This run uses the ASAP7 PDK with modified .lib files. The gates' delay, capacitance and power values were changed, so the results differ from those of the original ASAP7. The other PDK files (.lef, .gds, wire RC) are unchanged.

## src/rtl/uart_pkg.sv

```systemverilog
// Shared definitions for the multi-byte UART transmitter.
//   tx_state_t     : frame sequencer states
//   PAR_*          : encoding of the cfg_parity input
//   parity_enabled : true when a parity bit follows the data bits
package uart_pkg;

  typedef enum logic [2:0] {
    IDLE,
    START,
    DATA,
    PARITY,
    STOP
  } tx_state_t;

  localparam logic [1:0] PAR_NONE = 2'd0;
  localparam logic [1:0] PAR_EVEN = 2'd1;
  localparam logic [1:0] PAR_ODD  = 2'd2;

  // Mode 3 is reserved and behaves like PAR_NONE.
  function automatic logic parity_enabled(input logic [1:0] mode);
    return (mode == PAR_EVEN) || (mode == PAR_ODD);
  endfunction

endpackage

```

## src/rtl/sync_fifo.sv

```systemverilog
// Single-clock FIFO with occupancy output.
//   clk, reset      : clock, asynchronous active-high reset (pointers/level only)
//   push, wr_data   : write request and data (ignored when full)
//   pop, rd_data    : read request (ignored when empty); rd_data shows the head entry
//   full, empty     : status flags
//   level           : number of stored entries, 0..DEPTH
module sync_fifo #(
  parameter int WIDTH = 8,
  parameter int DEPTH = 8
) (
  input  logic                       clk,
  input  logic                       reset,
  input  logic                       push,
  input  logic [WIDTH-1:0]           wr_data,
  input  logic                       pop,
  output logic [WIDTH-1:0]           rd_data,
  output logic                       full,
  output logic                       empty,
  output logic [$clog2(DEPTH):0]     level
);

  localparam int AW = $clog2(DEPTH);
  localparam logic [AW:0] FULL_LVL = (AW+1)'(DEPTH);

  logic [WIDTH-1:0] mem [DEPTH];
  logic [AW-1:0]    wr_ptr_reg;
  logic [AW-1:0]    rd_ptr_reg;
  logic [AW:0]      level_reg;
  logic             do_push;
  logic             do_pop;

  assign full    = (level_reg == FULL_LVL);
  assign empty   = (level_reg == '0);
  assign level   = level_reg;
  // A full FIFO refuses writes even if the same edge pops an entry.
  assign do_push = push && !full;
  assign do_pop  = pop && !empty;

  // The consumer pops and uses the head on the same edge, so the head
  // is presented combinationally from the storage array.
  assign rd_data = mem[rd_ptr_reg];

  always_ff @(posedge clk) begin
    if (do_push) begin
      mem[wr_ptr_reg] <= wr_data;
    end
  end

  // DEPTH is a power of two, so the pointers wrap by plain overflow.
  always_ff @(posedge clk or posedge reset) begin
    if (reset) begin
      wr_ptr_reg <= '0;
      rd_ptr_reg <= '0;
      level_reg  <= '0;
    end else begin
      if (do_push) wr_ptr_reg <= wr_ptr_reg + 1'b1;
      if (do_pop)  rd_ptr_reg <= rd_ptr_reg + 1'b1;
      case ({do_push, do_pop})
        2'b10:   level_reg <= level_reg + 1'b1;
        2'b01:   level_reg <= level_reg - 1'b1;
        default: level_reg <= level_reg;
      endcase
    end
  end

endmodule

```

## src/rtl/uart_tx_multi.sv

```systemverilog
// UART transmitter with a TX FIFO and per-frame configuration.
//   clk, reset          : clock, asynchronous active-high reset
//   wr_data/valid/ready : byte write interface into the FIFO
//   cfg_div             : clocks per bit (values below 2 act as 2)
//   cfg_bits            : data bits minus 5
//   cfg_parity          : PAR_NONE / PAR_EVEN / PAR_ODD (3 = none)
//   cfg_stop2           : two stop bits when set
//   uart_txd            : registered serial output, idle high
//   busy                : frame in progress or FIFO not empty
//   fifo_level          : FIFO occupancy
module uart_tx_multi
  import uart_pkg::*;
#(
  parameter int FIFO_DEPTH = 8,
  parameter int DIV_W      = 16
) (
  input  logic                          clk,
  input  logic                          reset,
  input  logic [7:0]                    wr_data,
  input  logic                          wr_valid,
  output logic                          wr_ready,
  input  logic [DIV_W-1:0]              cfg_div,
  input  logic [1:0]                    cfg_bits,
  input  logic [1:0]                    cfg_parity,
  input  logic                          cfg_stop2,
  output logic                          uart_txd,
  output logic                          busy,
  output logic [$clog2(FIFO_DEPTH):0]   fifo_level
);

  tx_state_t        state_reg,  state_next;
  logic [DIV_W-1:0] cnt_reg,    cnt_next;
  logic [DIV_W-1:0] div_reg,    div_next;
  logic [1:0]       bits_reg,   bits_next;
  logic [1:0]       parity_reg, parity_next;
  logic             stop2_reg,  stop2_next;
  logic [7:0]       shift_reg,  shift_next;
  logic [2:0]       idx_reg,    idx_next;
  logic             par_reg,    par_next;
  logic             txd_reg,    txd_next;

  logic       fifo_pop;
  logic       fifo_full;
  logic       fifo_empty;
  logic [7:0] fifo_rd_data;
  logic       load_frame;
  logic       cnt_done;
  logic [2:0] last_idx;

  sync_fifo #(
    .WIDTH (8),
    .DEPTH (FIFO_DEPTH)
  ) u_fifo (
    .clk     (clk),
    .reset   (reset),
    .push    (wr_valid),
    .wr_data (wr_data),
    .pop     (fifo_pop),
    .rd_data (fifo_rd_data),
    .full    (fifo_full),
    .empty   (fifo_empty),
    .level   (fifo_level)
  );

  assign wr_ready = !fifo_full;
  assign busy     = (state_reg != IDLE) || !fifo_empty;
  assign uart_txd = txd_reg;
  assign cnt_done = (cnt_reg == '0);
  assign last_idx = 3'd4 + {1'b0, bits_reg};

  // Reload value for the bit-period down-counter: max(div, 2) - 1.
  function automatic logic [DIV_W-1:0] period_m1(input logic [DIV_W-1:0] d);
    return (d < DIV_W'(2)) ? DIV_W'(1) : d - DIV_W'(1);
  endfunction

  always_comb begin
    state_next  = state_reg;
    cnt_next    = cnt_reg;
    div_next    = div_reg;
    bits_next   = bits_reg;
    parity_next = parity_reg;
    stop2_next  = stop2_reg;
    shift_next  = shift_reg;
    idx_next    = idx_reg;
    par_next    = par_reg;
    fifo_pop    = 1'b0;
    load_frame  = 1'b0;

    case (state_reg)
      IDLE: begin
        if (!fifo_empty) load_frame = 1'b1;
      end
      START: begin
        if (cnt_done) begin
          state_next = DATA;
          cnt_next   = period_m1(div_reg);
          idx_next   = '0;
        end else begin
          cnt_next = cnt_reg - 1'b1;
        end
      end
      DATA: begin
        if (cnt_done) begin
          cnt_next   = period_m1(div_reg);
          par_next   = par_reg ^ shift_reg[0];
          shift_next = {1'b0, shift_reg[7:1]};
          if (idx_reg == last_idx) begin
            idx_next   = '0;
            state_next = parity_enabled(parity_reg) ? PARITY : STOP;
          end else begin
            idx_next = idx_reg + 1'b1;
          end
        end else begin
          cnt_next = cnt_reg - 1'b1;
        end
      end
      PARITY: begin
        if (cnt_done) begin
          state_next = STOP;
          cnt_next   = period_m1(div_reg);
          idx_next   = '0;
        end else begin
          cnt_next = cnt_reg - 1'b1;
        end
      end
      STOP: begin
        if (cnt_done) begin
          // idx counts completed stop bits while in STOP.
          if (stop2_reg && (idx_reg == '0)) begin
            idx_next = 3'd1;
            cnt_next = period_m1(div_reg);
          end else if (!fifo_empty) begin
            load_frame = 1'b1;
          end else begin
            state_next = IDLE;
          end
        end else begin
          cnt_next = cnt_reg - 1'b1;
        end
      end
      default: state_next = IDLE;
    endcase

    // Frame start: pop the head byte and freeze the configuration for
    // the whole frame.
    if (load_frame) begin
      fifo_pop    = 1'b1;
      state_next  = START;
      cnt_next    = period_m1(cfg_div);
      div_next    = cfg_div;
      bits_next   = cfg_bits;
      parity_next = cfg_parity;
      stop2_next  = cfg_stop2;
      shift_next  = fifo_rd_data;
      idx_next    = '0;
      par_next    = 1'b0;
    end
  end

  // The line level is derived from the current state and registered, so
  // uart_txd trails the state by one clock and never glitches.
  always_comb begin
    txd_next = 1'b1;
    case (state_reg)
      START:   txd_next = 1'b0;
      DATA:    txd_next = shift_reg[0];
      PARITY:  txd_next = (parity_reg == PAR_ODD) ? ~par_reg : par_reg;
      default: txd_next = 1'b1;
    endcase
  end

  always_ff @(posedge clk or posedge reset) begin
    if (reset) begin
      state_reg  <= IDLE;
      cnt_reg    <= '0;
      div_reg    <= '0;
      bits_reg   <= '0;
      parity_reg <= PAR_NONE;
      stop2_reg  <= 1'b0;
      shift_reg  <= '0;
      idx_reg    <= '0;
      par_reg    <= 1'b0;
      txd_reg    <= 1'b1;
    end else begin
      state_reg  <= state_next;
      cnt_reg    <= cnt_next;
      div_reg    <= div_next;
      bits_reg   <= bits_next;
      parity_reg <= parity_next;
      stop2_reg  <= stop2_next;
      shift_reg  <= shift_next;
      idx_reg    <= idx_next;
      par_reg    <= par_next;
      txd_reg    <= txd_next;
    end
  end

endmodule

```

## config.mk

```make
export PLATFORM = asap7
export DESIGN_NAME = uart_tx_multi
export DESIGN_NICKNAME = d
export VERILOG_FILES = /design/src/rtl/uart_pkg.sv /design/src/rtl/sync_fifo.sv /design/src/rtl/uart_tx_multi.sv
export SDC_FILE = /design/constraint.sdc
export NUM_CORES = 1
export LEC_CHECK = 0
export BC_NLDM_LIB_FILES = /design/modified/asap7sc7p5t_AO_RVT_FF_nldm_211120.lib /design/modified/asap7sc7p5t_INVBUF_RVT_FF_nldm_220122.lib /design/modified/asap7sc7p5t_OA_RVT_FF_nldm_211120.lib /design/modified/asap7sc7p5t_SIMPLE_RVT_FF_nldm_211120.lib /design/modified/asap7sc7p5t_SEQ_RVT_FF_nldm_220123.lib
export BUFFER_PORTS_ARGS = -buffer_cell BUFx2_ASAP7_75t_R
export CORE_MARGIN = 1.5
export CORE_UTILIZATION = 60
export CORNER = BC
export CTS_CLUSTER_DIAMETER = 5
export DETAILED_ROUTE_END_ITERATION = 7
export PLACE_DENSITY = 0.8
export SLEW_MARGIN = 5
export SYNTH_ARGS = -nofsm -noshare
export SYNTH_HDL_FRONTEND = slang
export SYNTH_SLANG_ARGS = --single-unit
```

## constraint.sdc

```tcl
# times in ps, capacitances in fF
create_clock -name clk -period 203 [get_ports clk]
set_input_delay 40.6 -clock clk [delete_from_list [all_inputs] [get_ports clk]]
set_output_delay 40.6 -clock clk [all_outputs]
set_load 2 [all_outputs]
```

## asap7_excerpts/config.mk

```make
# From asap7/config.mk (excerpt)
# The design's config.mk overrides what is set with ?=.
export DONT_USE_CELLS          = *x1p*_ASAP7* *xp*_ASAP7*
export DONT_USE_CELLS          += SDF* ICG*
export IO_PLACER_H             ?= M4
export IO_PLACER_V             ?= M5
export PLACE_DENSITY ?= 0.60
export MIN_ROUTING_LAYER       ?= M2
export MIN_CLK_ROUTING_LAYER   ?= M4
export MAX_ROUTING_LAYER       ?= M7
```

## asap7_excerpts/tech.lef

```lef
# From asap7/lef/asap7_tech_1x_201209.lef (excerpt)
LAYER M1
  TYPE ROUTING ;
  DIRECTION VERTICAL ;
  PITCH 0.036 ;
  WIDTH 0.018 ;
END M1
LAYER M2
  TYPE ROUTING ;
  DIRECTION HORIZONTAL ;
  WIDTH 0.018 ;
  PITCH 0.045 0.036 ;
END M2
LAYER M3
  TYPE ROUTING ;
  DIRECTION VERTICAL ;
  PITCH 0.036 ;
  WIDTH 0.018 ;
END M3
LAYER M4
  TYPE ROUTING ;
  DIRECTION HORIZONTAL ;
  PITCH 0.048 ;
  WIDTH 0.024 ;
END M4
LAYER M5
  TYPE ROUTING ;
  DIRECTION VERTICAL ;
  PITCH 0.048 ;
  WIDTH 0.024 ;
END M5
LAYER M6
  TYPE ROUTING ;
  DIRECTION HORIZONTAL ;
  PITCH 0.064 ;
  WIDTH 0.032 ;
END M6
LAYER M7
  TYPE ROUTING ;
  DIRECTION VERTICAL ;
  PITCH 0.064 ;
  WIDTH 0.032 ;
  TYPE ROUTING ;
  DIRECTION VERTICAL ;
END M7
# From asap7/lef/asap7sc7p5t_28_R_1x_220121a.lef (excerpt)
SITE asap7sc7p5t
  CLASS CORE ;
  SIZE 0.054 BY 0.270 ;
END asap7sc7p5t
```

## asap7_excerpts/setRC.tcl

```tcl
# From asap7/setRC.tcl (excerpt)
# Resistance in kohm and capacitance in fF, per um of wire. Final timing uses extracted values instead.
set_layer_rc -layer M2 -resistance 4.62311E-02 -capacitance 1.84542E-01
set_layer_rc -layer M3 -resistance 3.63251E-02 -capacitance 1.53955E-01
set_layer_rc -layer M4 -resistance 2.03083E-02 -capacitance 1.89434E-01
set_layer_rc -layer M5 -resistance 1.93005E-02 -capacitance 1.71593E-01
set_layer_rc -layer M6 -resistance 1.18619E-02 -capacitance 1.76146E-01
set_layer_rc -layer M7 -resistance 1.25311E-02 -capacitance 1.47030E-01
set_wire_rc -signal -resistance 3.23151E-02 -capacitance 1.73323E-01
set_wire_rc -clock -resistance 5.13971E-02 -capacitance 1.44549E-01
```

## asap7_excerpts/modified/cells.lib

```liberty
/* modified .lib (not the original values) */
/* An excerpt, not the whole library; the values are the modified ones that the flow read. It holds,
   for a selection of cell families, the type with the most instances after synthesis of the first
   run. Some cells of the worst setup path after synthesis of the first run are included. Some of
   that path's arcs have their delay table, with only the index points near the path's slews and
   loads. Where several tables fit an arc's edges, the slowest sets its delay; tables that set no
   delay on this path are left out. The other tables are samples, cut to their first index points.
   Units and nominal conditions, the same in each file, are given once. Other cells, attributes and
   tables are omitted. */
/* /design/modified/asap7sc7p5t_AO_RVT_FF_nldm_211120.lib (modified) */
library (asap7sc7p5t_AO_RVT_FF_nldm_211120) {
  delay_model : table_lookup;
  capacitive_load_unit (1,ff);
  leakage_power_unit : "1pW";
  time_unit : "1ps";
  voltage_unit : "1V";
  nom_voltage : 0.77;
  lu_table_template (delay_template_7x7_x1) {
    variable_1 : input_net_transition;
    variable_2 : total_output_net_capacitance;
  }
  power_lut_template (power_template_7x7_x1) {
    variable_1 : input_transition_time;
    variable_2 : total_output_net_capacitance;
  }
  cell (AO21x1_ASAP7_75t_R) {
    area : 0.08748;
    leakage_power () {
      value : 59.871;
    }
    pin (Y) {
      direction : output;
      function : "(A1 * A2) + (B)";
      internal_power () {
        related_pin : "B";
        when : "(!A1 * !A2)";
        rise_power (power_template_7x7_x1) {
          index_1 ("5, 10");
          index_2 ("0.72, 1.44");
          values ( \
            "0.0946679, 0.0991215", \
            "0.0901223, 0.093787" \
          );
        }
      }
    }
    pin (A1) {
      direction : input;
      capacitance : 0.502206;
    }
    pin (A2) {
      direction : input;
      capacitance : 0.51368;
    }
    pin (B) {
      direction : input;
      capacitance : 0.513915;
    }
  }
  cell (AO22x1_ASAP7_75t_R) {
    area : 0.13122;
    pin (Y) {
      direction : output;
      function : "(A1 * A2) + (B1 * B2)";
      timing () {
        related_pin : "B1";
        timing_sense : positive_unate;
        timing_type : combinational;
        when : "(!A1 * A2 * B2)";
        cell_rise (delay_template_7x7_x1) {
          index_1 ("5, 10");
          index_2 ("0.72, 1.44, 2.88");
          values ( \
            "8.26276, 9.64255, 12.0249", \
            "8.76458, 10.1417, 12.5247" \
          );
        }
      }
    }
    pin (A1) {
      direction : input;
      capacitance : 0.336248;
    }
    pin (A2) {
      direction : input;
      capacitance : 0.365385;
    }
    pin (B1) {
      direction : input;
      capacitance : 0.355984;
    }
    pin (B2) {
      direction : input;
      capacitance : 0.377564;
    }
  }
}
/* /design/modified/asap7sc7p5t_INVBUF_RVT_FF_nldm_220122.lib (modified) */
library (asap7sc7p5t_INVBUF_RVT_FF_nldm_211120) {
  lu_table_template (delay_template_7x7_x1) {
    variable_1 : input_net_transition;
    variable_2 : total_output_net_capacitance;
  }
  cell (BUFx2_ASAP7_75t_R) {
    area : 0.0729;
    leakage_power () {
      value : 47.8382;
    }
    pin (Y) {
      direction : output;
      function : "A";
    }
    pin (A) {
      direction : input;
      capacitance : 0.461634;
    }
  }
  cell (BUFx6f_ASAP7_75t_R) {
    area : 0.1458;
    pin (Y) {
      direction : output;
      function : "A";
      timing () {
        related_pin : "A";
        timing_sense : positive_unate;
        timing_type : combinational;
        cell_rise (delay_template_7x7_x1) {
          index_1 ("5, 10");
          index_2 ("5.76, 11.52");
          values ( \
            "10.3026, 12.6526", \
            "11.5562, 13.8858" \
          );
        }
      }
    }
    pin (A) {
      direction : input;
      capacitance : 1.06653;
    }
  }
  cell (INVx1_ASAP7_75t_R) {
    area : 0.04374;
    leakage_power () {
      value : 22.5052;
    }
    pin (Y) {
      direction : output;
      function : "!A";
      timing () {
        related_pin : "A";
        timing_sense : negative_unate;
        timing_type : combinational;
        cell_rise (delay_template_7x7_x1) {
          index_1 ("5, 10, 20");
          index_2 ("0.72, 1.44, 2.88");
          values ( \
            "2.72847, 3.76594, 5.79746", \
            "3.50493, 4.64938, 6.67175", \
            "4.60376, 6.12394, 8.51938" \
          );
        }
      }
    }
    pin (A) {
      direction : input;
      capacitance : 0.752088;
    }
  }
}
/* /design/modified/asap7sc7p5t_OA_RVT_FF_nldm_211120.lib (modified) */
library (asap7sc7p5t_OA_RVT_FF_nldm_211120) {
  lu_table_template (delay_template_7x7_x1) {
    variable_1 : input_net_transition;
    variable_2 : total_output_net_capacitance;
  }
  cell (OA211x2_ASAP7_75t_R) {
    area : 0.11664;
    leakage_power () {
      value : 91.1921;
    }
    pin (Y) {
      direction : output;
      function : "(A1 * B * C) + (A2 * B * C)";
    }
    pin (A1) {
      direction : input;
      capacitance : 0.459991;
    }
    pin (A2) {
      direction : input;
      capacitance : 0.484856;
    }
    pin (B) {
      direction : input;
      capacitance : 0.371464;
    }
    pin (C) {
      direction : input;
      capacitance : 0.380172;
    }
  }
  cell (OA21x2_ASAP7_75t_R) {
    area : 0.10206;
    pin (Y) {
      direction : output;
      function : "(A1 * B) + (A2 * B)";
      timing () {
        related_pin : "A2";
        timing_sense : positive_unate;
        timing_type : combinational;
        cell_rise (delay_template_7x7_x1) {
          index_1 ("5, 10, 20");
          index_2 ("1.44, 2.88");
          values ( \
            "9.12858, 10.6522", \
            "9.95556, 11.479", \
            "11.5913, 13.1107" \
          );
        }
      }
    }
    pin (A1) {
      direction : input;
      capacitance : 0.525603;
    }
    pin (A2) {
      direction : input;
      capacitance : 0.551216;
    }
    pin (B) {
      direction : input;
      capacitance : 0.540873;
    }
  }
}
/* /design/modified/asap7sc7p5t_SIMPLE_RVT_FF_nldm_211120.lib (modified) */
library (asap7sc7p5t_SIMPLE_RVT_FF_nldm_250407) {
  lu_table_template (delay_template_7x7) {
    variable_1 : input_net_transition;
    variable_2 : total_output_net_capacitance;
  }
  power_lut_template (power_template_7x7) {
    variable_1 : input_transition_time;
    variable_2 : total_output_net_capacitance;
  }
  cell (AND3x1_ASAP7_75t_R) {
    area : 0.08748;
    cell_leakage_power : 32.2411;
    leakage_power () {
      value : 32.2411;
    }
    pin (Y) {
      direction : output;
      function : "(A * B * C)";
    }
    pin (A) {
      direction : input;
      capacitance : 0.594523;
    }
    pin (B) {
      direction : input;
      capacitance : 0.557327;
    }
    pin (C) {
      direction : input;
      capacitance : 0.587329;
    }
  }
  cell (AND4x1_ASAP7_75t_R) {
    area : 0.10206;
    pin (Y) {
      direction : output;
      function : "(A * B * C * D)";
      timing () {
        related_pin : "B";
        timing_sense : positive_unate;
        timing_type : combinational;
        cell_rise (delay_template_7x7) {
          index_1 ("20, 40");
          index_2 ("0.72, 1.44, 2.88");
          values ( \
            "16.4839, 18.5285, 21.9594", \
            "18.6866, 20.79, 24.2946" \
          );
        }
      }
    }
    pin (A) {
      direction : input;
      capacitance : 0.598407;
    }
    pin (B) {
      direction : input;
      capacitance : 0.558612;
    }
    pin (C) {
      direction : input;
      capacitance : 0.557021;
    }
    pin (D) {
      direction : input;
      capacitance : 0.573351;
    }
  }
  cell (FAx1_ASAP7_75t_R) {
    area : 0.20412;
    cell_leakage_power : 106.164;
    leakage_power () {
      value : 106.164;
    }
    pin (CON) {
      direction : output;
      function : "(!A * !B) + (!A * !CI) + (!B * !CI)";
      timing () {
        related_pin : "CI";
        timing_sense : negative_unate;
        timing_type : combinational;
        when : "(A * !B)";
        cell_fall (delay_template_7x7) {
          index_1 ("10, 20");
          index_2 ("0.72, 1.44");
          values ( \
            "9.57772, 11.9369", \
            "11.8158, 14.2495" \
          );
        }
      }
    }
    pin (SN) {
      direction : output;
      function : "(A * B * !CI) + (A * !B * CI) + (!A * B * CI) + (!A * !B * !CI)";
    }
    pin (A) {
      direction : input;
      capacitance : 1.63462;
    }
    pin (B) {
      direction : input;
      capacitance : 1.79358;
    }
    pin (CI) {
      direction : input;
      capacitance : 1.32103;
    }
  }
  cell (NAND2x1_ASAP7_75t_R) {
    area : 0.08748;
    cell_leakage_power : 71.5623;
    leakage_power () {
      value : 71.5623;
    }
    pin (Y) {
      direction : output;
      function : "(!A) + (!B)";
      timing () {
        related_pin : "A";
        timing_sense : negative_unate;
        timing_type : combinational;
        cell_rise (delay_template_7x7) {
          index_1 ("5, 10");
          index_2 ("0.72, 1.44, 2.88");
          values ( \
            "4.26522, 5.36646, 7.50712", \
            "5.16669, 6.27451, 8.42974" \
          );
        }
      }
    }
    pin (A) {
      direction : input;
      capacitance : 0.884764;
    }
    pin (B) {
      direction : input;
      capacitance : 0.886051;
    }
  }
  cell (NOR2x1_ASAP7_75t_R) {
    area : 0.08748;
    cell_leakage_power : 40.8269;
    leakage_power () {
      value : 40.8269;
    }
    pin (Y) {
      direction : output;
      function : "(!A * !B)";
      timing () {
        related_pin : "A";
        timing_sense : negative_unate;
        timing_type : combinational;
        cell_rise (delay_template_7x7) {
          index_1 ("10, 20, 40");
          index_2 ("0.72, 1.44");
          values ( \
            "6.80184, 8.45846", \
            "8.13618, 10.1113", \
            "9.92939, 12.3597" \
          );
        }
      }
      internal_power () {
        related_pin : "B";
        rise_power (power_template_7x7) {
          index_1 ("5, 10, 20");
          index_2 ("0.72, 1.44");
          values ( \
            "0.518672, 0.530658", \
            "0.505345, 0.515285", \
            "0.50299, 0.508033" \
          );
        }
      }
    }
    pin (A) {
      direction : input;
      capacitance : 1.03497;
    }
    pin (B) {
      direction : input;
      capacitance : 1.04898;
    }
  }
  cell (OR3x1_ASAP7_75t_R) {
    area : 0.08748;
    cell_leakage_power : 45.1402;
    leakage_power () {
      value : 45.1402;
    }
    pin (Y) {
      direction : output;
      function : "(A) + (B) + (C)";
      timing () {
        related_pin : "A";
        timing_sense : positive_unate;
        timing_type : combinational;
        cell_rise (delay_template_7x7) {
          index_1 ("5, 10");
          index_2 ("0.72, 1.44, 2.88");
          values ( \
            "9.18669, 11.1008, 14.6885", \
            "10.4808, 12.3974, 15.992" \
          );
        }
      }
    }
    pin (A) {
      direction : input;
      capacitance : 0.627547;
    }
    pin (B) {
      direction : input;
      capacitance : 0.58866;
    }
    pin (C) {
      direction : input;
      capacitance : 0.620417;
    }
  }
  cell (TIEHIx1_ASAP7_75t_R) {
    area : 0.04374;
    cell_leakage_power : 0.56215;
    leakage_power () {
      value : 0.56215;
    }
    pin (H) {
      direction : output;
      function : "1";
    }
  }
  cell (XNOR2x2_ASAP7_75t_R) {
    area : 0.16038;
    pin (Y) {
      direction : output;
      function : "(A * B) + (!A * !B)";
      timing () {
        related_pin : "B";
        timing_sense : non_unate;
        timing_type : combinational;
        cell_rise (delay_template_7x7) {
          index_1 ("5, 10");
          index_2 ("1.44, 2.88");
          values ( \
            "11.1542, 12.4044", \
            "11.9614, 13.2078" \
          );
        }
      }
    }
    pin (A) {
      direction : input;
      capacitance : 0.876614;
    }
    pin (B) {
      direction : input;
      capacitance : 0.821615;
    }
  }
  cell (XOR2x2_ASAP7_75t_R) {
    area : 0.16038;
    cell_leakage_power : 159.297;
    leakage_power () {
      value : 159.297;
    }
    pin (Y) {
      direction : output;
      function : "(A * !B) + (!A * B)";
    }
    pin (A) {
      direction : input;
      capacitance : 0.806619;
    }
    pin (B) {
      direction : input;
      capacitance : 0.876209;
    }
  }
}
/* /design/modified/asap7sc7p5t_SEQ_RVT_FF_nldm_220123.lib (modified) */
library (asap7sc7p5t_SEQ_RVT_FF_nldm_220123) {
  lu_table_template (delay_template_7x7) {
    variable_1 : input_net_transition;
    variable_2 : total_output_net_capacitance;
  }
  power_lut_template (passive_power_template_7x1) {
    variable_1 : input_transition_time;
  }
  cell (DFFASRHQNx1_ASAP7_75t_R) {
    area : 0.37908;
    pin (QN) {
      direction : output;
      function : "IQN";
      timing () {
        related_pin : "CLK";
        timing_sense : non_unate;
        timing_type : rising_edge;
        cell_rise (delay_template_7x7) {
          index_1 ("5, 10");
          index_2 ("1.44, 2.88, 5.76, 11.52");
          values ( \
            "36.833, 42.1379, 50.9449, 65.9262", \
            "38.2209, 43.5284, 52.3336, 67.3486" \
          );
        }
      }
    }
    pin (CLK) {
      direction : input;
      capacitance : 0.407553;
    }
    pin (D) {
      direction : input;
      capacitance : 0.504977;
    }
    pin (RESETN) {
      direction : input;
      capacitance : 0.650356;
    }
    pin (SETN) {
      direction : input;
      capacitance : 0.943213;
    }
    ff (IQN,IQNN) {
      clear : "!SETN";
      clocked_on : "CLK";
      next_state : "!D";
      preset : "!RESETN";
    }
  }
  cell (DFFHQNx1_ASAP7_75t_R) {
    area : 0.2916;
    leakage_power () {
      value : 94.9397;
    }
    pin (QN) {
      direction : output;
      function : "IQN";
    }
    pin (CLK) {
      direction : input;
      capacitance : 0.422828;
      internal_power () {
        when : "(!D * !QN)";
        fall_power (passive_power_template_7x1) {
          index_1 ("5, 10, 20");
          values ( \
            "0.861327, 0.854374, 0.848186" \
          );
        }
      }
    }
    pin (D) {
      direction : input;
      capacitance : 0.503293;
    }
    ff (IQN,IQNN) {
      clocked_on : "CLK";
      next_state : "!D";
    }
  }
}
```

(results with the modified .lib)
Cells and area after synthesis of the first run, for the excerpt's cell types:

Instances and area
* AO21x1: count 120, area of all instances 10.498 um^2
* NOR2x1: count 94, area of all instances 8.223 um^2
* DFFHQNx1: count 64, area of all instances 18.662 um^2
* DFFASRHQNx1: count 63, area of all instances 23.882 um^2
* INVx1: count 60, area of all instances 2.624 um^2
* NAND2x1: count 56, area of all instances 4.899 um^2
* BUFx2: count 44, area of all instances 3.208 um^2
* OA211x2: count 35, area of all instances 4.082 um^2
* OA21x2: count 30, area of all instances 3.062 um^2
* AND3x1: count 29, area of all instances 2.537 um^2
* XOR2x2: count 20, area of all instances 3.208 um^2
* AND4x1: count 18, area of all instances 1.837 um^2
* OR3x1: count 18, area of all instances 1.575 um^2
* XNOR2x2: count 17, area of all instances 2.726 um^2
* BUFx6f: count 5, area of all instances 0.729 um^2
* AO22x1: count 2, area of all instances 0.262 um^2
* FAx1: count 1, area of all instances 0.204 um^2
* TIEHIx1: count 1, area of all instances 0.044 um^2
* other types (26): count 124, area of all instances 15.178 um^2
* all cells: count 801, area of all instances 107.440 um^2

Worst setup path after synthesis of the first run, arc by arc:

No wires, ideal clock.

* kind: register -> register
* launch clock arrival: 0.0 ps

Arc by arc
* DFFASRHQNx1: timing arc CLK -> QN, edge in and out rise -> rise, input slew 0.0 ps, load 3.61 fF, arc delay 43.0 ps, output arrival 43.0 ps
* AND4x1: timing arc B -> Y, edge in and out rise -> rise, input slew 28.7 ps, load 1.07 fF, arc delay 18.4 ps, output arrival 61.4 ps
* BUFx6f: timing arc A -> Y, edge in and out rise -> rise, input slew 9.1 ps, load 7.94 fF, arc delay 12.2 ps, output arrival 73.6 ps
* AND3x1: timing arc A -> Y, edge in and out rise -> rise, input slew 9.1 ps, load 1.07 fF, arc delay 13.0 ps, output arrival 86.6 ps
* BUFx6f: timing arc A -> Y, edge in and out rise -> rise, input slew 8.0 ps, load 7.71 fF, arc delay 11.8 ps, output arrival 98.5 ps
* AND4x1: timing arc D -> Y, edge in and out rise -> rise, input slew 8.9 ps, load 1.62 fF, arc delay 18.1 ps, output arrival 116.6 ps
* OA21x2: timing arc A2 -> Y, edge in and out rise -> rise, input slew 11.3 ps, load 0.46 fF, arc delay 9.1 ps, output arrival 125.7 ps
* BUFx2: timing arc A -> Y, edge in and out rise -> rise, input slew 3.6 ps, load 4.02 fF, arc delay 13.1 ps, output arrival 138.8 ps
* FAx1: timing arc CI -> CON, edge in and out rise -> fall, input slew 12.0 ps, load 1.37 fF, arc delay 12.2 ps, output arrival 150.9 ps
* NOR2x1: timing arc A -> Y, edge in and out fall -> rise, input slew 18.8 ps, load 0.36 fF, arc delay 7.0 ps, output arrival 157.9 ps
* AO22x1: timing arc B1 -> Y, edge in and out rise -> rise, input slew 6.6 ps, load 0.82 fF, arc delay 8.6 ps, output arrival 166.6 ps
* XNOR2x2: timing arc B -> Y, edge in and out rise -> rise, input slew 5.4 ps, load 0.50 fF, arc delay 10.4 ps, output arrival 177.0 ps

* data arrival time: 177.0 ps
* required time: 189.9 ps
* setup slack: 12.9 ps

(results with the modified .lib)
==> results.py, run 1 <==
metrics = {
    "power_and_ir_drop": {
        "power.leakage_nw": 47.02,
        "final_total_power_w": 0.006663,
        "pwr_density_cell_mw_per_mm2": 56180,
        "vdd_ir_drop_max_v": 0.01346,
    },
    "sta": {
        "fin_skew_ps": 3.928,
        "max_slew.worst_pin.slew_ps": 89.44,
        "setup_viol": 0,
        "normalized_max_slew_margin": 0.7205,
        "hold_violations": 0,
        "final-max-slew-violation-count": 0,
        "fmaxAchievable_mhz": 5077,
        "rsz0062_at_grt": "false",
        "fin_crit_sh": 0.9704,
        "final_period_minus_worst_setup_slack_ps": 197.0,
        "fin_worst_hold_slack_ps": 3.287,
        "timing.setup.tns_ps": 0,
    },
    "route": {
        "m3RoutedLength_um": 1033,
        "remaining_drc_errors": 0,
        "antenna_violating_nets_post_route": 0,
        "drt_pass1_iterations": 5,
        "total_routed_length_um": 2075,
        "num_vias": 7636,
        "initialDrtViolationCount": 224,
        "routedWlPerCell_um": 2.054,
        "avgViaCountPerCell": 7.560,
        "wirelength_m2_um": 752,
        "routed-wl-m4_um": 227,
    },
    "critical_path": {
        "worstPathArrival_ps": 156,
        "r2r-end": "div_reg[7]",
        "cp-start-kind": "register",
        "worstRegToRegCells": 6,
        "crit_path_end": "busy",
        "critical_path_class": "reg -> out",
        "critical_path.max_fanout": 7,
        "crit_start": "u_fifo.level[0]",
        "r2r_slack_ps": 11,
        "worst_setup_path_end_kind": "output port",
        "worst_r2r_startpoint": "cnt_reg[3]",
        "crit_required_ps": 162,
    },
    "finish": {
        "multi_input_area_um2": 57.43,
        "fillerInstances": 904,
        "n_antenna_cell": 0,
        "syn2layout_area_growth_pct": 10.39,
        "final_core_util": 0.6721,
        "post_layout_nets": 932,
        "layout.area.seq_um2": 42.54,
        "post_route_cells_drive_above_1_share": 0.2774,
        "largest_register_ffs": 64,
    },
    "global_route": {
        "grt_first_pass_wirelength_um": 3312,
        "maximum_number_of_pins_on_one_net_before_global_route_repair": 29,
        "first_global_vias": 6984,
        "grt_util_all_layers": 0.09472,
        "grt.overflow.total": 0,
    },
    "floorplanning": {
        "initial_utilization": 0.6089,
        "die_width_um": 16.38,
        "io_pins": 39,
        "die_y_extent_um": 16.38,
        "design.die.area_um2": 268.3,
        "core_um2": 176.5,
        "rows": 49,
    },
    "clock_network": {
        "clock_sinks": 127,
        "cts_root_buffer": "BUFx4",
        "h-tree-depth": 4,
        "cts-buffers-inserted": 17,
        "worst_skew_pair.late_latency_ps": 46,
        "cts.clk_slew.worst_paths_ps": 9,
        "tritoncts": "built",
        "ctsLongestPathBuffers": 2,
    },
    "synth": {
        "yosysTopAreaCell": "DFFASRHQNx1",
        "seq_area_frac_synth": 0.3960,
        "synth_commonest_cells": "120 x AO21x1, 94 x NOR2x1, 64 x DFFHQNx1",
        "ys_top_cells_by_area": "DFFASRHQNx1 22%, DFFHQNx1 17%, AO21x1 9.8%, NOR2x1 7.7%, NAND2x1 4.6%",
        "synth_cell_types": 44,
        "warning_count_from_the_yosys_run": 1,
        "postSynth.asyncResetShare": 0.4961,
        "synth.most_common_cell": "AO21x1",
        "netlist.area_leader.share": 0.2223,
        "synth.ff_latch_count": 127,
        "synth.avg_cell_area_um2": 0.1341,
        "syn_area_um2": 107.4,
        "synth_ff_type": "DFFHQNx1",
        "syn_inst": 801,
    },
    "place": {
        "detailedPlacementHpwl_um": 1531,
        "io_buffers": 38,
        "gp_congestion": 0.5923,
    },
    "min_path": {
        "hp-class": "in -> reg",
    },
    "outcome": {
        "run_status": "completed",
    },
    "run": {
        "drv.max_cap_violation_count": 0,
    },
}
critical path, cell delays in order, from the launching register on:
cell         delay (ps)
DFFASRHQNx1          47
AND4x2               28
AND4x1               19
INVx1                 3
BUFx2                11
what timing repair did:
action                     CTS  global route
setup buffers                0             3
gates resized for setup      0             1
setup endpoints to repair    0             1
hold endpoints to repair     5             0
hold buffers                 5             0
cell type report:
type / instances / area share
multi-input combinational: 556 / 0.4842
sequential: 127 / 0.3587
timing repair buffer: 74 / 0.04929
clock buffer: 20 / 0.03098
tap: 98 / 0.02409
tie: 63 / 0.02323
inverter: 60 / 0.02213
clock inverter: 12 / 0.007376
cells in the final DEF (no fill, tap or decap), types with 31 or more instances in the layout:
master,count
BUFx2,44
NAND2x1,56
NOR2x1,94
TIEHIx1,63
BUFx3,31
AO21x1,120
INVx1,60
DFFASRHQNx1,63
OA211x2,35
DFFHQNx1,64
per-stage QoR:
| step | instance area, µm² | instances | setup WS [ps] |
|---|---|---|---|
| after floorplan | 110.2 | 863 | 12.93 |
| after detailed placement | 113.4 | 970 | 16.25 |
| after global routing | 118.6 | 1010 | 0.8140 |
| final | 118.6 | 1010 | 6.015 |
| after CTS | 118.3 | 1007 | 3.442 |
| after global placement | 113.4 | 970 | 20.41 |
logic make-up (layout without fill, tap and decap cells):
| logic type | after synthesis | after routing | synth area share |
|---|---|---|---|
| buffers and inverters | 117 | 166 | 0.06921 |
| other | 1 | 63 | 0.0004071 |
| AND/OR/NAND/NOR | 270 | 270 | 0.2326 |
| adder cells (fa/ha/maj) | 1 | 1 | 0.001900 |
| flip-flops | 127 | 127 | 0.3960 |
| AO/OA/AOI/OAI | 248 | 248 | 0.2447 |
| XOR/XNOR | 37 | 37 | 0.05523 |
how the worst min path moves through the flow:
stage                     start  slack, ps          end  cells after the start
finish               cfg_div[7]          3   div_reg[7]                      2
global route         cfg_div[7]          2   div_reg[7]                      2
CTS                 cfg_div[11]          2  div_reg[11]                      2
detailed placement   cnt_reg[3]         34   cnt_reg[3]                      1
global placement     cnt_reg[5]         34   cnt_reg[5]                      1
floorplan            cnt_reg[3]         33   cnt_reg[3]                      1
power by group:
part | internal, W | switching [W] | total, W
clock | 0.000679 | 0.000357 | 0.00104
combinational | 0.00174 | 0.00138 | 0.00311
sequential | 0.00209 | 0.000422 | 0.00251
total | 0.00451 | 0.00215 | 0.00666
routing by layer:
metal	up-vias	global-route usage	share of wire
M1	2879	-	-
M2	4198	0.2236	0.36
M3	504	0.1875	0.50
M4	55	0.02560	0.11
M5	0	0.02650	0.030
M6	0	0	0
M7	-	0	0
Note: power is estimated with default switching activity, not from simulation.
==> run 2: changes to the inputs <==
Settings changed: CORE_MARGIN 1.5 to 0.75.
(results with the modified .lib)
==> run 2 against run 1 <==
Net effect: core utilization increased by 0.46 points; first-iteration DRC count decreased by 34%; count of clock-buffer cells in the layout decreased by 1; critical path type unchanged; critical path depth unchanged; final cell count about the same; clock skew decreased by 0.30 ps; maximum frequency increased by 1.1%; routed wire length decreased by 2.7%; critical endpoint unchanged; total power increased by 2.6%; setup slack improved by 2.1 ps.
==> results.py, run 2 (synthesized netlist as in run 1, its figures left out) <==
metrics = {
    "outcome": {
        "run_status": "completed",
    },
    "power_and_ir_drop": {
        "power.leakage_nw": 47.61,
        "final_total_power_w": 0.006837,
        "pwr_density_cell_mw_per_mm2": 57250,
        "vdd_ir_drop_max_v": 0.01414,
    },
    "global_route": {
        "grt_first_pass_wirelength_um": 3298,
        "maximum_number_of_pins_on_one_net_before_global_route_repair": 43,
        "grt.overflow.total": 0,
        "grt_util_all_layers": 0.1144,
        "first_global_vias": 6952,
    },
    "critical_path": {
        "worstRegToRegCells": 6,
        "worst_setup_path_end_kind": "output port",
        "worst_r2r_startpoint": "cnt_reg[3]",
        "critical_path.max_fanout": 7,
        "worstPathArrival_ps": 154,
        "crit_required_ps": 162,
        "critical_path_class": "reg -> out",
        "r2r_slack_ps": 13,
        "r2r-end": "div_reg[4]",
        "cp-start-kind": "register",
    },
    "floorplanning": {
        "rows": 49,
        "io_pins": 39,
        "die_width_um": 14.88,
        "initial_utilization": 0.6089,
        "design.die.area_um2": 221.4,
        "core_um2": 176.5,
        "die_y_extent_um": 14.88,
    },
    "min_path": {
        "min_delay_worst_endpoint": "div_reg[7]",
        "hold_start": "cfg_div[7]",
        "hp-class": "in -> reg",
        "timing.hold.worst_path_depth": 2,
    },
    "route": {
        "avgViaCountPerCell": 7.547,
        "routedWlPerCell_um": 2.000,
        "wirelength_m2_um": 767,
        "routed-wl-m4_um": 205,
        "drt_pass1_iterations": 4,
        "remaining_drc_errors": 0,
        "antenna_violating_nets_post_route": 0,
        "num_vias": 7615,
        "initialDrtViolationCount": 148,
        "m3RoutedLength_um": 998,
        "total_routed_length_um": 2018,
    },
    "place": {
        "gp_congestion": 0.6118,
        "detailedPlacementHpwl_um": 1498,
        "io_buffers": 38,
    },
    "sta": {
        "setup_viol": 0,
        "rsz0062_at_grt": "false",
        "timing.setup.tns_ps": 0,
        "fmaxAchievable_mhz": 5132,
        "fin_skew_ps": 3.631,
        "max_slew.worst_pin.slew_ps": 92.97,
        "fin_crit_sh": 0.9599,
        "hold_violations": 0,
        "normalized_max_slew_margin": 0.7095,
        "final_period_minus_worst_setup_slack_ps": 194.9,
        "final-max-slew-violation-count": 0,
        "fin_worst_hold_slack_ps": 3.662,
    },
    "finish": {
        "n_antenna_cell": 0,
        "most-common-layout-cells": "120 x AO21x1, 94 x NOR2x1, 64 x DFFHQNx1, 63 x DFFASRHQNx1, 63 x TIEHIx1",
        "multi_input_area_um2": 57.43,
        "most_common_library_cell_in_the_layout_ignoring_fill_and_taps": "AO21x1",
        "syn2layout_area_growth_pct": 11.16,
        "post_layout_nets": 931,
        "layout.area.seq_um2": 42.54,
        "largest_register_ffs": 64,
        "fillerInstances": 875,
        "post_route_cells_drive_above_1_share": 0.2766,
    },
    "clock_network": {
        "cts_root_buffer": "BUFx4",
        "worst_skew_pair.late_latency_ps": 45,
        "cts-buffers-inserted": 17,
        "ctsLongestPathBuffers": 2,
        "tritoncts": "built",
        "h-tree-depth": 4,
        "cts.clk_slew.worst_paths_ps": 9,
        "clock_sinks": 127,
    },
    "run": {
        "drv.max_cap_violation_count": 0,
    },
}
==> run 2: layer usage <==
layer / vias up / track usage / share of wire
M1: 2876 / - / -
M2: 4173 / 0.2731 / 0.38
M3: 507 / 0.2276 / 0.49
M4: 59 / 0.02849 / 0.10
M5: 0 / 0.02973 / 0.023
M6: 0 / 0 / 0
M7: - / 0 / 0
==> run 2: final cells by class <==
class                   count  area share
multi-input cells         556      0.4809
flip-flops and latches    127      0.3562
repair buffers             73     0.04871
clock buffers              19     0.03553
well taps                  98     0.02393
tie cells                  63     0.02307
inverters                  60     0.02198
clock inverters            13    0.009645
==> run 2: how the worst max path moves through the flow <==
stage	slack, ps	depth (start not counted)	from	endpoint
final	8	4	u_fifo.level[3]	busy
after global routing	1	4	u_fifo.level[2]	busy
after CTS	3	4	u_fifo.level[0]	busy
after detailed placement	17	6	cnt_reg[3]	div_reg[4]
after global placement	20	6	cnt_reg[3]	div_reg[6]
after floorplan	13	11	cnt_reg[1]	u_fifo.level[2]
==> run 2: where the power goes <==
group / switching (W) / internal [W]
clock: 0.000397 / 0.000830
combinational: 0.00137 / 0.00173
sequential: 0.000415 / 0.00209
==> run 2: what timing repair did <==
| action | CTS | global route |
|---|---|---|
| endpoints found under the setup margin | 0 | 1 |
| endpoints found under the hold margin | 5 | 0 |
| hold buffers | 5 | 0 |
| setup buffers | 0 | 2 |
| resized for setup | 0 | 1 |
==> run 2: worst max-delay path, cell delays in order, from the launching register on <==
cell,delay (ps)
DFFASRHQNx1,47
AND4x2,27
AND4x1,19
INVx1,3
BUFx2,11
==> run 2: through the flow <==
stage / instances / worst slack (ps) / area [µm²] / utilization
floorplan: 863 / 12.93 / 110.2 / -
global placement: 970 / 20.42 / 113.5 / 0.6431
detailed placement: 970 / 16.92 / 113.5 / 0.6431
CTS: 1007 / 2.542 / 119.2 / 0.6757
global route: 1009 / 1.249 / 119.4 / 0.6768
finish: 1009 / 8.143 / 119.4 / 0.6768
==> run 3: changes to the inputs <==
==> constraint.sdc (replaced) <==
# times in ps, capacitances in fF
create_clock -name clk -period 203 [get_ports clk]
set_input_delay 10.15 -clock clk [delete_from_list [all_inputs] [get_ports clk]]
set_output_delay 10.15 -clock clk [all_outputs]
set_load 2 [all_outputs]
(results with the modified .lib)
==> run 3 against run 2 <==
Net effect: final cell count grew 11%; critical path depth increased by 3; clock power about the same; setup slack worse by 1.1 ps; via count up 8.4%; flip-flop and latch count unchanged; largest power group unchanged.
==> results.py, run 3 (synthesized netlist as in run 1, its figures left out) <==
metrics = {
    "power_and_ir_drop": {
        "int_pwr_w": 0.004815,
        "power.leakage_nw": 50.03,
        "clock_power_share": 0.170,
        "pwr-share-seq": 0.359,
        "pwr_density_cell_mw_per_mm2": 55470,
        "p_sw_w": 0.002235,
        "vdd_ir_drop_max_v": 0.01558,
        "comb_power_share": 0.472,
        "power.switching_fraction": 0.3170,
    },
    "global_route": {
        "maximum_number_of_pins_on_one_net_before_global_route_repair": 43,
        "grt_util_all_layers": 0.1254,
        "grt_first_pass_wirelength_um": 3618,
        "first_global_vias": 7608,
        "grt.overflow.total": 0,
    },
    "route": {
        "num_vias": 8251,
        "total_routed_length_um": 2239,
        "routed-wl-m4_um": 251,
        "drt_pass1_iterations": 4,
        "antenna_violating_nets_post_route": 0,
        "avgViaCountPerCell": 7.393,
        "highest-signal-layer": "M5",
        "m3RoutedLength_um": 1138,
        "remaining_drc_errors": 0,
        "initialDrtViolationCount": 225,
        "wirelength_m2_um": 800,
        "routedWlPerCell_um": 2.006,
    },
    "clock_network": {
        "h-tree-depth": 4,
        "cts-buffers-inserted": 17,
        "worst_skew_pair.late_latency_ps": 46,
        "tritoncts": "built",
        "cts.clk_slew.worst_paths_ps": 10,
        "postCtsSetupBuffers": 0,
        "clock_sinks": 127,
        "ctsLongestPathBuffers": 2,
        "cts_root_buffer": "BUFx4",
    },
    "place": {
        "gp_congestion": 0.6269,
        "worst_slack_placed_ps": 19.33,
        "detailedPlacementHpwl_um": 1497,
        "io_buffers": 38,
    },
    "floorplanning": {
        "initial_utilization": 0.6089,
        "die_width_um": 14.88,
        "design.die.area_um2": 221.4,
        "rows": 49,
        "io_pins": 39,
        "die_y_extent_um": 14.88,
        "core_um2": 176.5,
    },
    "sta": {
        "final-max-slew-violation-count": 0,
        "max_slew.worst_pin.slew_ps": 84.31,
        "final_period_minus_worst_setup_slack_ps": 195.9,
        "fmaxAchievable_mhz": 5104,
        "fin_crit_sh": 0.9652,
        "fin_skew_ps": 4.508,
        "timing.setup.tns_ps": 0,
        "normalized_max_slew_margin": 0.7365,
        "setup_viol": 0,
        "hold_violations": 0,
        "final_critical_path_setup_slack_ps": 7.071,
        "rsz0062_at_grt": "false",
    },
    "run": {
        "drv.max_cap_violation_count": 0,
    },
    "outcome": {
        "run_status": "completed",
    },
    "critical_path": {
        "crit_required_ps": 234,
        "worstPathArrival_ps": 227,
        "critical_path.max_fanout": 23,
        "worst_setup_path_end_kind": "register",
        "cp-start-kind": "register",
        "critical_path_class": "reg -> reg",
    },
    "finish": {
        "post_route_cells_drive_above_1_share": 0.3527,
        "post_layout_nets": 1038,
        "most-common-layout-cells": "157 x BUFx2, 120 x AO21x1, 94 x NOR2x1, 64 x DFFHQNx1",
        "largest_register_ffs": 64,
        "syn2layout_area_growth_pct": 18.29,
        "most_common_library_cell_in_the_layout_ignoring_fill_and_taps": "BUFx2",
        "n_antenna_cell": 0,
    },
    "min_path": {
        "hp-class": "in -> reg",
    },
}
==> run 3: timing repair <==
action,in CTS,in global routing
endpoints found under the setup margin,0,7
endpoints found under the hold margin,136,3
resized for setup,0,1
hold buffers,115,3
==> run 3: layer usage <==
layer | global-route usage | vias up
M7 | 0 | -
M5 | 0.02659 | 0
M3 | 0.2586 | 610
M6 | 0 | 0
M4 | 0.03185 | 65
M1 | - | 3090
M2 | 0.2927 | 4486
==> run 3: final timing paths <==
kind | startpoint | endpoint | slack (ps) | cells after the start
worst min register to register | cnt_reg[3] | cnt_reg[3] | 35 | 1
min in group asynchronous | reset | u_fifo.level[0] | 2 | 5
max in group asynchronous | reset | shift_reg[4] | 153 | 6
worst max-delay path | cnt_reg[3] | div_reg[12] | 7 | 7
worst min-delay path | wr_data[0] | u_fifo.mem[1][0] | 2 | 5
worst max register to register | cnt_reg[3] | div_reg[12] | 7 | 7
==> run 3: through the flow <==
stage | instance area [µm²] | cells | util | power [W] | hold slack, ps
after CTS | 126.9 | 1113 | 0.7189 | 0.007020 | 0.01371
final | 127.1 | 1116 | 0.7202 | 0.007050 | 1.728
after detailed placement | 113.2 | 966 | 0.6417 | 0.005583 | 16.93
after global routing | 127.1 | 1116 | 0.7202 | 0.007248 | 0.2529
after global placement | 113.2 | 966 | 0.6417 | 0.005523 | 16.76
after floorplan | 110.2 | 863 | - | 0.005320 | 7.930
==> run 3: worst max-delay path, stage by stage, from the launching register on <==
cell,delay (ps)
DFFASRHQNx1,43
AND4x1,30
NAND3x2,7
OR5x2,45
NAND2x2,14
BUFx6f,18
AO21x1,9
BUFx2,9
==> run 3: layout make-up <==
class / count / area [µm²]
clock buffers: 21 / 4.316
clock inverters: 11 / 0.9185
fillers: 831 / 49.37
inverters: 60 / 2.624
multi-input cells: 556 / 57.43
flip-flops and latches: 127 / 42.54
well taps: 98 / 2.858
tie cells: 63 / 2.756
repair buffers: 180 / 13.65
==> run 3: power groups by stage <==
stage / registers (W) / logic [W] / clock network [W]
after floorplan: 0.00247 / 0.00285 / 0
after global placement: 0.00253 / 0.00299 / 0
after detailed placement: 0.00254 / 0.00304 / 0
after CTS: 0.00253 / 0.00329 / 0.00120
after global routing: 0.00256 / 0.00346 / 0.00123
final: 0.00253 / 0.00332 / 0.00120
